### config.mk
export PLATFORM = ihp-sg13g2
export DESIGN_NAME = keypad_scanner
export DESIGN_NICKNAME = d
export VERILOG_FILES = /design/src/rtl/keypad_pkg.sv /design/src/rtl/keypad_row_decode.sv /design/src/rtl/keypad_scanner.sv
export SDC_FILE = /design/constraint.sdc
export NUM_CORES = 1
export LEC_CHECK = 0
export BUFFER_PORTS_ARGS = -buffer_cell sg13g2_buf_1
export CORE_AREA = 17 17 91 166
export DETAILED_ROUTE_END_ITERATION = 8
export DIE_AREA = 0 0 108 183
export SLEW_MARGIN = 10
export SYNTH_ARGS = -nofsm -noshare
export SYNTH_HDL_FRONTEND = slang
export SYNTH_SLANG_ARGS = --single-unit
### constraint.sdc
create_clock -name clk -period 4.5 [get_ports clk]
set_clock_uncertainty 0.15 [all_clocks]
set_input_delay 0.9 -clock clk [delete_from_list [all_inputs] [get_ports clk]]
set_output_delay 0.9 -clock clk [all_outputs]
set_load 0.02 [all_outputs]
### src/rtl/keypad_pkg.sv
// Shared keypad types: row drive constants, scanner FSM states and the 4x4 key decode map.
package keypad_pkg;

    localparam logic [3:0] ROW0 = 4'b1110;
    localparam logic [3:0] ROW1 = 4'b1101;
    localparam logic [3:0] ROW2 = 4'b1011;
    localparam logic [3:0] ROW3 = 4'b0111;

    typedef logic [3:0] key_code_t;

    typedef enum logic [1:0] {
        IDLE,
        PRESS,
        HELD,
        RELEASE
    } state_t;

    typedef struct packed {
        logic      hit;
        key_code_t code;
    } key_hit_t;

    // Row and column are both one-cold; anything else on the columns is not a hit.
    function automatic key_hit_t decode_key(input logic [3:0] row, input logic [3:0] col);
        key_hit_t r_res;
        r_res.hit  = 1'b1;
        r_res.code = 4'h0;
        case ({row, col})
            {ROW0, 4'b1110}: r_res.code = 4'h7;
            {ROW0, 4'b1101}: r_res.code = 4'h4;
            {ROW0, 4'b1011}: r_res.code = 4'h1;
            {ROW0, 4'b0111}: r_res.code = 4'h0;
            {ROW1, 4'b1110}: r_res.code = 4'h8;
            {ROW1, 4'b1101}: r_res.code = 4'h5;
            {ROW1, 4'b1011}: r_res.code = 4'h2;
            {ROW1, 4'b0111}: r_res.code = 4'hA;
            {ROW2, 4'b1110}: r_res.code = 4'h9;
            {ROW2, 4'b1101}: r_res.code = 4'h6;
            {ROW2, 4'b1011}: r_res.code = 4'h3;
            {ROW2, 4'b0111}: r_res.code = 4'hB;
            {ROW3, 4'b1110}: r_res.code = 4'hC;
            {ROW3, 4'b1101}: r_res.code = 4'hD;
            {ROW3, 4'b1011}: r_res.code = 4'hE;
            {ROW3, 4'b0111}: r_res.code = 4'hF;
            default:         r_res.hit  = 1'b0;
        endcase
        return r_res;
    endfunction

endpackage

### src/rtl/keypad_row_decode.sv
// Combinational decode of one scan slot: driven row plus sensed columns to hit/key code.
module keypad_row_decode
    import keypad_pkg::*;
(
    input  logic [3:0] i_row,
    input  logic [3:0] i_col,
    output logic       o_hit,
    output key_code_t  o_code
);

    key_hit_t w_dec;

    assign w_dec  = decode_key(i_row, i_col);
    assign o_hit  = w_dec.hit;
    assign o_code = w_dec.code;

endmodule

### src/rtl/keypad_scanner.sv
// 4x4 keypad scanner with whole-frame debounce and single-cycle press events.
// Optional auto-repeat while held: define KEYPAD_AUTOREPEAT_EN.
module keypad_scanner
    import keypad_pkg::*;
#(
    parameter int unsigned SCAN_DIV        = 250000,
    parameter int unsigned DEBOUNCE_FRAMES = 3,
    parameter int unsigned REPEAT_FRAMES   = 40
) (
    input  logic       clk,
    input  logic       rst,
    input  logic [3:0] keypadCol,
    output logic [3:0] keypadRow,
    output logic [3:0] key_code,
    output logic       key_valid,
    output logic       key_held
);

    localparam int unsigned DivW = $clog2(SCAN_DIV);
    localparam int unsigned CntW = $clog2(DEBOUNCE_FRAMES + 1);
    localparam logic [DivW-1:0] DivMax = DivW'(SCAN_DIV - 1);
    localparam logic [CntW-1:0] CntMax = CntW'(DEBOUNCE_FRAMES);

    if (SCAN_DIV < 4 || DEBOUNCE_FRAMES < 1 || REPEAT_FRAMES < 1) begin : g_cfg_check
        $error("keypad_scanner: illegal parameter combination");
    end

    logic [3:0]      r_col_meta;
    logic [3:0]      r_col_sync;
    logic [DivW-1:0] r_div;
    logic [3:0]      r_row;
    logic            r_lat_hit;
    key_code_t       r_lat_code;
    state_t          r_state;
    logic [CntW-1:0] r_cnt;
    key_code_t       r_cand;
    key_code_t       r_key_code;
    logic            r_key_valid;
    logic            r_key_held;

    logic            w_tick;
    logic            w_frame_end;
    logic            w_slot_hit;
    key_code_t       w_slot_code;
    logic            w_frame_hit;
    key_code_t       w_frame_code;
    state_t          w_state_d;
    logic [CntW-1:0] w_cnt_d;
    key_code_t       w_cand_d;
    logic            w_accept;
    logic            w_pulse;

    always_ff @(posedge clk or posedge rst) begin
        if (rst) begin
            r_col_meta <= 4'b1111;
            r_col_sync <= 4'b1111;
        end else begin
            r_col_meta <= keypadCol;
            r_col_sync <= r_col_meta;
        end
    end

    assign w_tick      = (r_div == DivMax);
    assign w_frame_end = w_tick && (r_row == ROW3);

    always_ff @(posedge clk or posedge rst) begin
        if (rst) begin
            r_div <= '0;
            r_row <= ROW0;
        end else if (w_tick) begin
            r_div <= '0;
            r_row <= {r_row[2:0], r_row[3]};
        end else begin
            r_div <= r_div + 1'b1;
        end
    end

    keypad_row_decode u_row_decode (
        .i_row  (r_row),
        .i_col  (r_col_sync),
        .o_hit  (w_slot_hit),
        .o_code (w_slot_code)
    );

    // The earliest hit in the frame wins; the final slot is folded in combinationally.
    assign w_frame_hit  = r_lat_hit | w_slot_hit;
    assign w_frame_code = r_lat_hit ? r_lat_code : w_slot_code;

    always_ff @(posedge clk or posedge rst) begin
        if (rst) begin
            r_lat_hit  <= 1'b0;
            r_lat_code <= 4'h0;
        end else if (w_frame_end) begin
            r_lat_hit  <= 1'b0;
            r_lat_code <= 4'h0;
        end else if (w_tick && !r_lat_hit && w_slot_hit) begin
            r_lat_hit  <= 1'b1;
            r_lat_code <= w_slot_code;
        end
    end

    always_comb begin
        w_state_d = r_state;
        w_cnt_d   = r_cnt;
        w_cand_d  = r_cand;
        w_accept  = 1'b0;
        if (w_frame_end) begin
            unique case (r_state)
                IDLE: begin
                    if (w_frame_hit) begin
                        w_cand_d  = w_frame_code;
                        w_cnt_d   = CntW'(1);
                        w_state_d = PRESS;
                    end
                end
                PRESS: begin
                    if (!w_frame_hit) begin
                        w_cnt_d   = '0;
                        w_state_d = IDLE;
                    end else if (w_frame_code == r_cand) begin
                        w_cnt_d = r_cnt + 1'b1;
                    end else begin
                        w_cand_d = w_frame_code;
                        w_cnt_d  = CntW'(1);
                    end
                end
                HELD: begin
                    if (!w_frame_hit) begin
                        w_cnt_d   = CntW'(1);
                        w_state_d = RELEASE;
                    end
                end
                RELEASE: begin
                    if (w_frame_hit) begin
                        w_cnt_d   = '0;
                        w_state_d = HELD;
                    end else begin
                        w_cnt_d = r_cnt + 1'b1;
                    end
                end
            endcase
            // Threshold checks follow the case so DEBOUNCE_FRAMES==1 resolves in one frame.
            if (w_state_d == PRESS && w_cnt_d == CntMax) begin
                w_accept  = 1'b1;
                w_cnt_d   = '0;
                w_state_d = HELD;
            end
            if (w_state_d == RELEASE && w_cnt_d == CntMax) begin
                w_cnt_d   = '0;
                w_state_d = IDLE;
            end
        end
    end

`ifdef KEYPAD_AUTOREPEAT_EN
    localparam int unsigned RepW = $clog2(REPEAT_FRAMES + 1);
    localparam logic [RepW-1:0] RepMax = RepW'(REPEAT_FRAMES);

    logic [RepW-1:0] r_rep;
    logic [RepW-1:0] w_rep_d;
    logic            w_repeat;

    always_comb begin
        w_rep_d  = r_rep;
        w_repeat = 1'b0;
        if (w_frame_end) begin
            if (r_state == HELD && w_state_d == HELD && w_frame_hit &&
                w_frame_code == r_key_code) begin
                if (r_rep + 1'b1 == RepMax) begin
                    w_repeat = 1'b1;
                    w_rep_d  = '0;
                end else begin
                    w_rep_d = r_rep + 1'b1;
                end
            end else begin
                w_rep_d = '0;
            end
        end
    end

    always_ff @(posedge clk or posedge rst) begin
        if (rst) begin
            r_rep <= '0;
        end else begin
            r_rep <= w_rep_d;
        end
    end

    assign w_pulse = w_accept | w_repeat;
`else
    assign w_pulse = w_accept;
`endif

    always_ff @(posedge clk or posedge rst) begin
        if (rst) begin
            r_state     <= IDLE;
            r_cnt       <= '0;
            r_cand      <= 4'h0;
            r_key_code  <= 4'h0;
            r_key_valid <= 1'b0;
            r_key_held  <= 1'b0;
        end else begin
            r_state     <= w_state_d;
            r_cnt       <= w_cnt_d;
            r_cand      <= w_cand_d;
            r_key_valid <= w_pulse;
            r_key_held  <= (w_state_d == HELD) || (w_state_d == RELEASE);
            if (w_accept) begin
                r_key_code <= w_cand_d;
            end
        end
    end

    assign keypadRow = r_row;
    assign key_code  = r_key_code;
    assign key_valid = r_key_valid;
    assign key_held  = r_key_held;

endmodule

==> impl_metrics.toml, run 1 <==
[pwr]
intPower_mw = 0.7287
p_leak_nw = 359.6
seqPwrFrac_pct = 68.3
combinationalPowerShare_pct = 2.6
powerDensity_mw_per_mm2 = 166.5
p_clk_share_pct = 29.1
ir_drop_mv = 1.961
p_sw_mw = 0.1151
swShare_pct = 13.64

[route]
dr.pass1.iters = 4
wl_metal4_um = 442
finalWirelength_um = 7663
metal3_length_um = 2536
ant_nets = 0
drc = 0
dr_total_vias = 2073
metal2Wirelength_um = 4684
dr.first_iter.drc_count = 119
vias_per_cell = 6.418
avgRoutedWirePerCell_um = 23.72

[timing]
timing.hold.ws_ns = 0.04155
worstMarginPinSlew_ns = 0.3700
finalMaxSlewViolations = 0
finalHoldViolCount = 0
finalCritPeriodShare_pct = 47.91
tns_ns = 0
slew_headroom_pct = 85.25
fmax_ghz = 0.4639
fanout_violations = 0
period_minus_slack_ns = 2.156
setup-violations-final = 0
rsz0062_at_grt = "false"

[clocking]
cts_setup_buffers = 0
cts_tree = "built"
cts_buffers = 9
cts.htree.levels = 3
cts_root_buffer = "buf_8"
cts.path.max_buffers = 2
hold_buffers = 0
clk_latency_ns = 0.17
cts_resized = 0
cts.sinks = 48
clk_pin_slew_ns = 0.03

[placed_design]
place_inst = 314
portBuffers = 15
gp_congestion = 0.4758
hpwl_um = 6278

[final_layout]
fill_cells = 636
final_cell_mix = "dfrbpq_1, buf_1, inv_1, nand2_1, o21ai_1"
final_common_cell = "dfrbpq_1"
post-route-util_pct = 48.07
fin_cells = 323
seqCellArea_mm2 = 0.002351
nets = 331
multiInputGateArea_mm2 = 0.002112
drive_gt1_share_pct = 3.715
area_delta_synth_final_pct = 7.294
antennaDiodeCount = 0

[floorplanning]
die_w_um = 108
initial_utilization_pct = 44.81
n_tap_cell = 0
ios = 16
coreArea_mm2 = 0.01055
die-area_mm2 = 0.01976
row_count = 38
die_h_um = 183

[job]
maxCapViolCount = 0

[critical_path]
crit_chain = "buf_1 -> nor2b_1 -> nand4_1 -> nand3_1 -> nand4_1 -> o21ai_1 -> nand4_1 -> mux2_1"
end_kind = "flop"
required_ns = 4.40
critPathSlowestCell = "nand4_1"
critPathMaxFanout = 8
max_stage_delay_ns = 0.32
arrival_ns = 2.06
worstSetupStartpointType = "flop"
worst-setup-path-type = "reg -> reg"
cpMostUsedCell = "nand4_1"

[synth]
ys.flop_type = "dfrbpq_1"
synth_nets = 298
ys_types = 29
avgSynthCellArea_um2 = 16.19
synth_seq_cells = 48
syn-cell-area_mm2 = 0.004727
ys_warn_count = 1
yosysSeqAreaShare_pct = 49.75
synthCells = 292

[global_routing]
first_global_vias = 1926
grt_pass1_wl_um = 12560
antenna_found_initial = 0
grt_max_degree = 9
gr-total-overflow = 0
track_usage_pct = 5.784

[min_path]
hold_path.class = "reg -> reg"

[outcome]
status = "completed"
worst max-delay path: cells and delay by family (launching register included):
kind,cells,cell delay [ns]
and+or+nand+nor,5,1.05
DFF,1,0.26
AOI/OAI and AO/OA,1,0.20
muxes,1,0.20
buffers and inverters,1,0.19
power by group through the flow:
stage / registers (mW) / logic, mW / clock network (mW)
global placement: 0.582 / 0.0213 / 0
global route: 0.577 / 0.0243 / 0.267
detailed placement: 0.582 / 0.0218 / 0
finish: 0.577 / 0.0218 / 0.246
floorplan: 0.582 / 0.0152 / 0
CTS: 0.577 / 0.0218 / 0.251
registers in the layout, indices dropped and copies added (netlist names):
| register | count |
|---|---|
| r_lat_code | 4 |
| r_col_sync | 4 |
| key_code | 4 |
| r_cnt | 2 |
| r_col_meta | 4 |
| keypadRow | 4 |
| r_div | 18 |
| r_state | 1 |
| key_valid | 1 |
| r_lat_hit | 1 |
| r_cand | 4 |
| key_held | 1 |
cells in the mapped netlist (5+ instances only):
cell type,instances,area share (%)
dfrbpq_1,48,50
inv_1,30,3.5
nand2_1,26,4.0
o21ai_1,25,4.8
nor2_1,21,3.2
nand3_1,14,2.7
nand4_1,13,3.0
xnor2_1,12,3.7
xor2_1,10,3.1
a21o_1,9,2.4
a22oi_1,9,2.1
mux2_1,9,3.5
nor3_1,9,1.7
nor2b_1,8,1.5
and2_1,7,1.3
a21oi_1,6,1.2
nor4_1,5,1.2
or4_1,5,1.5
stage by stage:
| step | power, mW | setup WS [ns] | cell area [um^2] |
|---|---|---|---|
| after floorplan | 0.5968 | 2.403 | 4727 |
| after global placement | 0.6031 | 2.302 | 4859 |
| after detailed placement | 0.6037 | 2.251 | 4859 |
| after CTS | 0.8500 | 2.366 | 5071 |
| after global routing | 0.8679 | 2.152 | 5071 |
| final | 0.8442 | 2.344 | 5071 |
layer usage:
layer	vias to the layer above	GRT usage [%]	part of all wire, %
Metal1	1101	-	-
Metal3	53	6.310	33
Metal2	919	18.68	61
Metal4	0	0	5.8
Metal5	-	0	0
cells by family after synthesis:
family | share of synthesized area, %
compound gates | 11.05
xor+xnor | 6.757
buf+inv | 5.567
flops | 49.75
mux | 3.455
simple gates | 23.42
layout make-up:
type / instances / share of cell area, %
Clock buffer: 9 / 4.186
Inverter: 30 / 3.220
Sequential cell: 48 / 46.37
Multi-Input combinational cell: 204 / 41.65
Timing Repair Buffer: 32 / 4.580
final timing paths:
path	from	to	slack (ns)	cells after the start
worst max-delay path	keypadRow[0]	key_code[2]	2.34	8
worst min-delay path	r_col_meta[2]	r_col_sync[2]	0.04	0
worst max register to register	keypadRow[0]	key_code[2]	2.34	8
worst min register to register	r_col_meta[2]	r_col_sync[2]	0.04	0
max in group asynchronous	rst	r_div[16]	2.45	6
min in group asynchronous	rst	r_col_meta[1]	0.83	2
Note: power is estimated with default switching activity, not from simulation.
==> run 2, diff against run 1 <==
clock period = 2 ns   (was 4.5 ns; I/O delays follow)
==> impl_metrics.toml, run 2 (same netlist as run 1, synthesis figures left out) <==
[outcome]
status = "completed"

[timing]
rsz0062_at_grt = "false"
slew_headroom_pct = 90.22
finalCritPeriodShare_pct = 91.95
worstMarginPinSlew_ns = 0.2453
period_minus_slack_ns = 1.839
setup-violations-final = 0
timing.hold.ws_ns = 0.04176
setup_ws_ns = 0.1611
tns_ns = 0
finalHoldViolCount = 0
finalMaxSlewViolations = 0
fanout_violations = 0
fmax_ghz = 0.5438

[critical_path]
critPathMaxFanout = 8
end_kind = "flop"
r2r_slack_ns = 0.16
max_stage_delay_ns = 0.23
arrival_ns = 1.74
worst-setup-path-type = "reg -> reg"
critPathSlowestCell = "dfrbpq_1"
crit_chain = "buf_1 -> xnor2_1 -> nand4_1 -> o21ai_1 -> a21o_1 -> mux2_1 -> xnor2_1 -> nand4_1 -> buf_4 -> mux2_1"
crit_family = "buffers and inverters"
crit_buf_inv = 2
worstSetupStartpointType = "flop"
required_ns = 1.91

[global_routing]
grt_max_degree = 9
grt_pass1_wl_um = 13020
first_global_vias = 2045
track_usage_pct = 5.986
gr-total-overflow = 0
antenna_found_initial = 0

[final_layout]
max_flop_register = "r_div"
antennaDiodeCount = 0
area_delta_synth_final_pct = 9.443
final_common_cell = "dfrbpq_1"
drive_gt1_share_pct = 4.776
nets = 343
largest_reg_flops = 18
final_cell_mix = "dfrbpq_1, buf_1, inv_1, nand2_1, o21ai_1"

[clocking]
cts.sinks = 48
cts_buffers = 9
cts.path.max_buffers = 2
cts_root_buffer = "buf_8"
cts.htree.levels = 3
clk_latency_ns = 0.17
clk_pin_slew_ns = 0.03
cts_tree = "built"

[min_path]
hold_path.class = "reg -> reg"

[floorplanning]
initial_utilization_pct = 44.81
coreArea_mm2 = 0.01055
die_h_um = 183
row_count = 38
n_tap_cell = 0
ios = 16
die_w_um = 108
die-area_mm2 = 0.01976

[route]
avgRoutedWirePerCell_um = 23.59
metal2Wirelength_um = 4597
vias_per_cell = 6.481
finalWirelength_um = 7901
ant_nets = 0
metal3_length_um = 2646
dr.pass1.iters = 4
dr.first_iter.drc_count = 170
dr_total_vias = 2171
wl_metal4_um = 657
drc = 0

[pwr]
ir_drop_mv = 8.044
seqPwrFrac_pct = 68.1
combinationalPowerShare_pct = 2.7
p_clk_share_pct = 29.1
swShare_pct = 13.78
p_leak_nw = 353.8
intPower_mw = 1.642
powerDensity_mw_per_mm2 = 368.2
p_sw_mw = 0.2624

[placed_design]
hpwl_um = 6294
gp_congestion = 0.4785
dpl_worst_slack_ns = 0.02940
portBuffers = 15

[job]
maxCapViolCount = 0
-- run 2: cell types whose count changed in the layout (fill, tap and decap cells not counted), sizes merged --
cell  change
buf      +12
-- run 2: power groups by stage --
stage | sequential (mW) | combinational (mW) | clock [mW]
6_report | 1.30 | 0.0523 | 0.554
5_1_grt | 1.30 | 0.0597 | 0.596
4_1_cts | 1.30 | 0.0518 | 0.573
3_5_place_dp | 1.31 | 0.0516 | 0
3_3_place_gp | 1.31 | 0.0509 | 0
2_1_floorplan | 1.31 | 0.0342 | 0
-- run 2: worst reg2reg max path, delay by kind of cell, from the launching register on --
| kind | cells | stage delay (ns) |
|---|---|---|
| AOI/OAI and AO/OA | 2 | 0.22 |
| muxes | 2 | 0.28 |
| xor gates and xnor gates | 2 | 0.24 |
| DFF | 1 | 0.23 |
| and+or+nand+nor | 2 | 0.30 |
| buffers and inverters | 2 | 0.31 |
-- run 2: repair_timing --
item                                    in CTS  in global routing
hold buffers                                 0                  0
setup buffers                                0                  6
endpoints found under the setup margin       0                 10
gates resized for setup                      0                  1
-- run 2: path summary, 6_finish.rpt --
kind                                     from             to  cells past startpoint
worst min register to register  r_col_meta[1]  r_col_sync[1]                      0
worst max register to register   keypadRow[0]    key_code[3]                     10
min in group asynchronous                 rst  r_col_meta[0]                      2
worst max-delay path             keypadRow[0]    key_code[3]                     10
worst min-delay path            r_col_meta[1]  r_col_sync[1]                      0
max in group asynchronous                 rst      r_cand[2]                      4
-- run 2: layout make-up --
class	instances	area, um^2
multi-input cells	204	2116
clock buffers	9	212.3
fillers	637	5376
flip-flops and latches	48	2351
inverters	30	163.3
repair buffers	44	330.2
-- run 2: through the flow --
step | cells | utilization [%] | total power, mW | instance area, um^2
3_5_place_dp | 320 | 46.49 | 1.361 | 4904
3_3_place_gp | 320 | 46.49 | 1.360 | 4904
4_1_cts | 329 | 48.50 | 1.922 | 5117
6_report | 335 | 49.04 | 1.904 | 5173
5_1_grt | 335 | 49.04 | 1.954 | 5173
2_1_floorplan | 292 | - | 1.343 | 4727
-- run 2: routing by layer --
layer	global-route usage, %	share of wire (%)	up-vias
Metal2	18.87	58	955
Metal5	0	0	-
Metal4	0.2451	8.3	0
Metal3	6.683	33	86
Metal1	-	-	1130
==> run 3, diff against run 2 <==
CORE_AREA = 17 17 96 157   (was 17 17 91 166)
DIE_AREA = 0 0 113 174   (was 0 0 108 183)
==> impl_metrics.toml, run 3 (same netlist as run 1, synthesis figures left out) <==
[outcome]
status = "completed"

[placed_design]
portBuffers = 15
gp_congestion = 0.4568
hpwl_um = 6197
dpl_cell_area_mm2 = 0.004912

[global_routing]
gr-total-overflow = 0
grt_max_degree = 9
track_usage_pct = 5.899
first_global_vias = 2014
grt_pass1_wl_um = 12670
antenna_found_initial = 0

[timing]
setup-violations-final = 0
slew_headroom_pct = 89.22
worstMarginPinSlew_ns = 0.2702
fmax_ghz = 0.5440
rsz0062_at_grt = "false"
fanout_violations = 0
finalHoldViolCount = 0
period_minus_slack_ns = 1.838
tns_ns = 0
finalMaxSlewViolations = 0
finalCritPeriodShare_pct = 91.91

[route]
ant_nets = 0
drc = 0
dr.pass1.iters = 4
finalWirelength_um = 7895
dr.first_iter.drc_count = 178
dr_total_vias = 2134
avgRoutedWirePerCell_um = 23.78
vias_per_cell = 6.428

[final_layout]
drive_gt1_share_pct = 4.819
final_cell_mix = "dfrbpq_1, buf_1, inv_1, nand2_1, o21ai_1"
fin_area_mm2 = 0.005066
max_flop_register = "r_div"
nets = 340
antennaDiodeCount = 0
area_delta_synth_final_pct = 7.178
largest_reg_flops = 18
final_common_cell = "dfrbpq_1"

[clocking]
clk_pin_slew_ns = 0.05
cts_root_buffer = "buf_4"
cts.htree.levels = 3
cts_buffers = 9
cts.path.max_buffers = 2
cts_tree = "built"
hold_buffers = 0
cts.sinks = 48
clk_latency_ns = 0.24

[critical_path]
required_ns = 1.96
crit_chain = "nor2b_1 -> nand4_1 -> or4_1 -> or2_1 -> nor2_1 -> nand4_1 -> buf_1 -> mux2_1"
worstSetupStartpointType = "flop"
worst-setup-path-type = "reg -> reg"
critPathMaxFanout = 7
crit_family = "simple AND/OR/NAND/NOR gates"
critPathSlowestCell = "or4_1"
crit_buf_inv = 1
max_stage_delay_ns = 0.33
end_kind = "flop"
arrival_ns = 1.80
cpMostUsedCell = "nand4_1"

[floorplanning]
die_h_um = 174
row_count = 36
die-area_mm2 = 0.01966
initial_utilization_pct = 44.12
die_w_um = 113
coreArea_mm2 = 0.01071
n_tap_cell = 0
ios = 16

[pwr]
ir_drop_mv = 2.318
p_leak_nw = 367.1
powerDensity_mw_per_mm2 = 338.2

[min_path]
hold_path.class = "reg -> reg"

[job]
maxCapViolCount = 0
-- run 3: area by class of cell --
class                      count  area [um^2]
clock buffer                   9        130.6
fill                         656         5646
inverter                      30        163.3
multi-input combinational    204         2119
sequential                    48         2351
timing repair buffer          41        301.2
-- run 3: metrics by stage --
step | power, mW | cells | util (%) | setup WS (ns) | hold WS, ns
6_report | 1.713 | 332 | 47.29 | 0.1617 | 0.04156
5_1_grt | 1.771 | 332 | 47.29 | 0.02282 | 0.04060
3_5_place_dp | 1.360 | 321 | 45.85 | 0.1359 | 0.03422
4_1_cts | 1.728 | 330 | 47.07 | 0.1248 | 0.04376
3_3_place_gp | 1.359 | 321 | 45.85 | 0.1757 | 0.03467
2_1_floorplan | 1.343 | 292 | - | 0.2020 | 0.03358
-- run 3: path summary, 6_finish.rpt --
kind                                    start  slack, ns            end  cells past startpoint
worst max-delay path                r_div[12]       0.16    key_code[2]                      8
worst min-delay path            r_col_meta[3]       0.04  r_col_sync[3]                      0
worst max register to register      r_div[12]       0.16    key_code[2]                      8
worst min register to register  r_col_meta[3]       0.04  r_col_sync[3]                      0
max in group asynchronous                 rst       0.90    key_code[1]                      4
min in group asynchronous                 rst       0.32      r_div[13]                      2
-- run 3: timing repair --
item / 4_1_cts / 5_1_grt
gates resized for setup: 0 / 2
setup buffers: 0 / 2
endpoints found under the setup margin: 0 / 5
-- run 3: metal layers --
layer	wire [um]	part of all wire (%)	track usage, %	up-vias
Metal5	0	0	0	-
Metal4	612	7.8	0.6959	0
Metal3	2778	35	7.269	73
Metal2	4503	57	16.61	939
Metal1	-	-	-	1122
-- run 3: where the power goes --
part,switching [mW],internal (mW)
Clock,0.204,0.165
Sequential,0.00507,1.29
Combinational,0.0335,0.0175
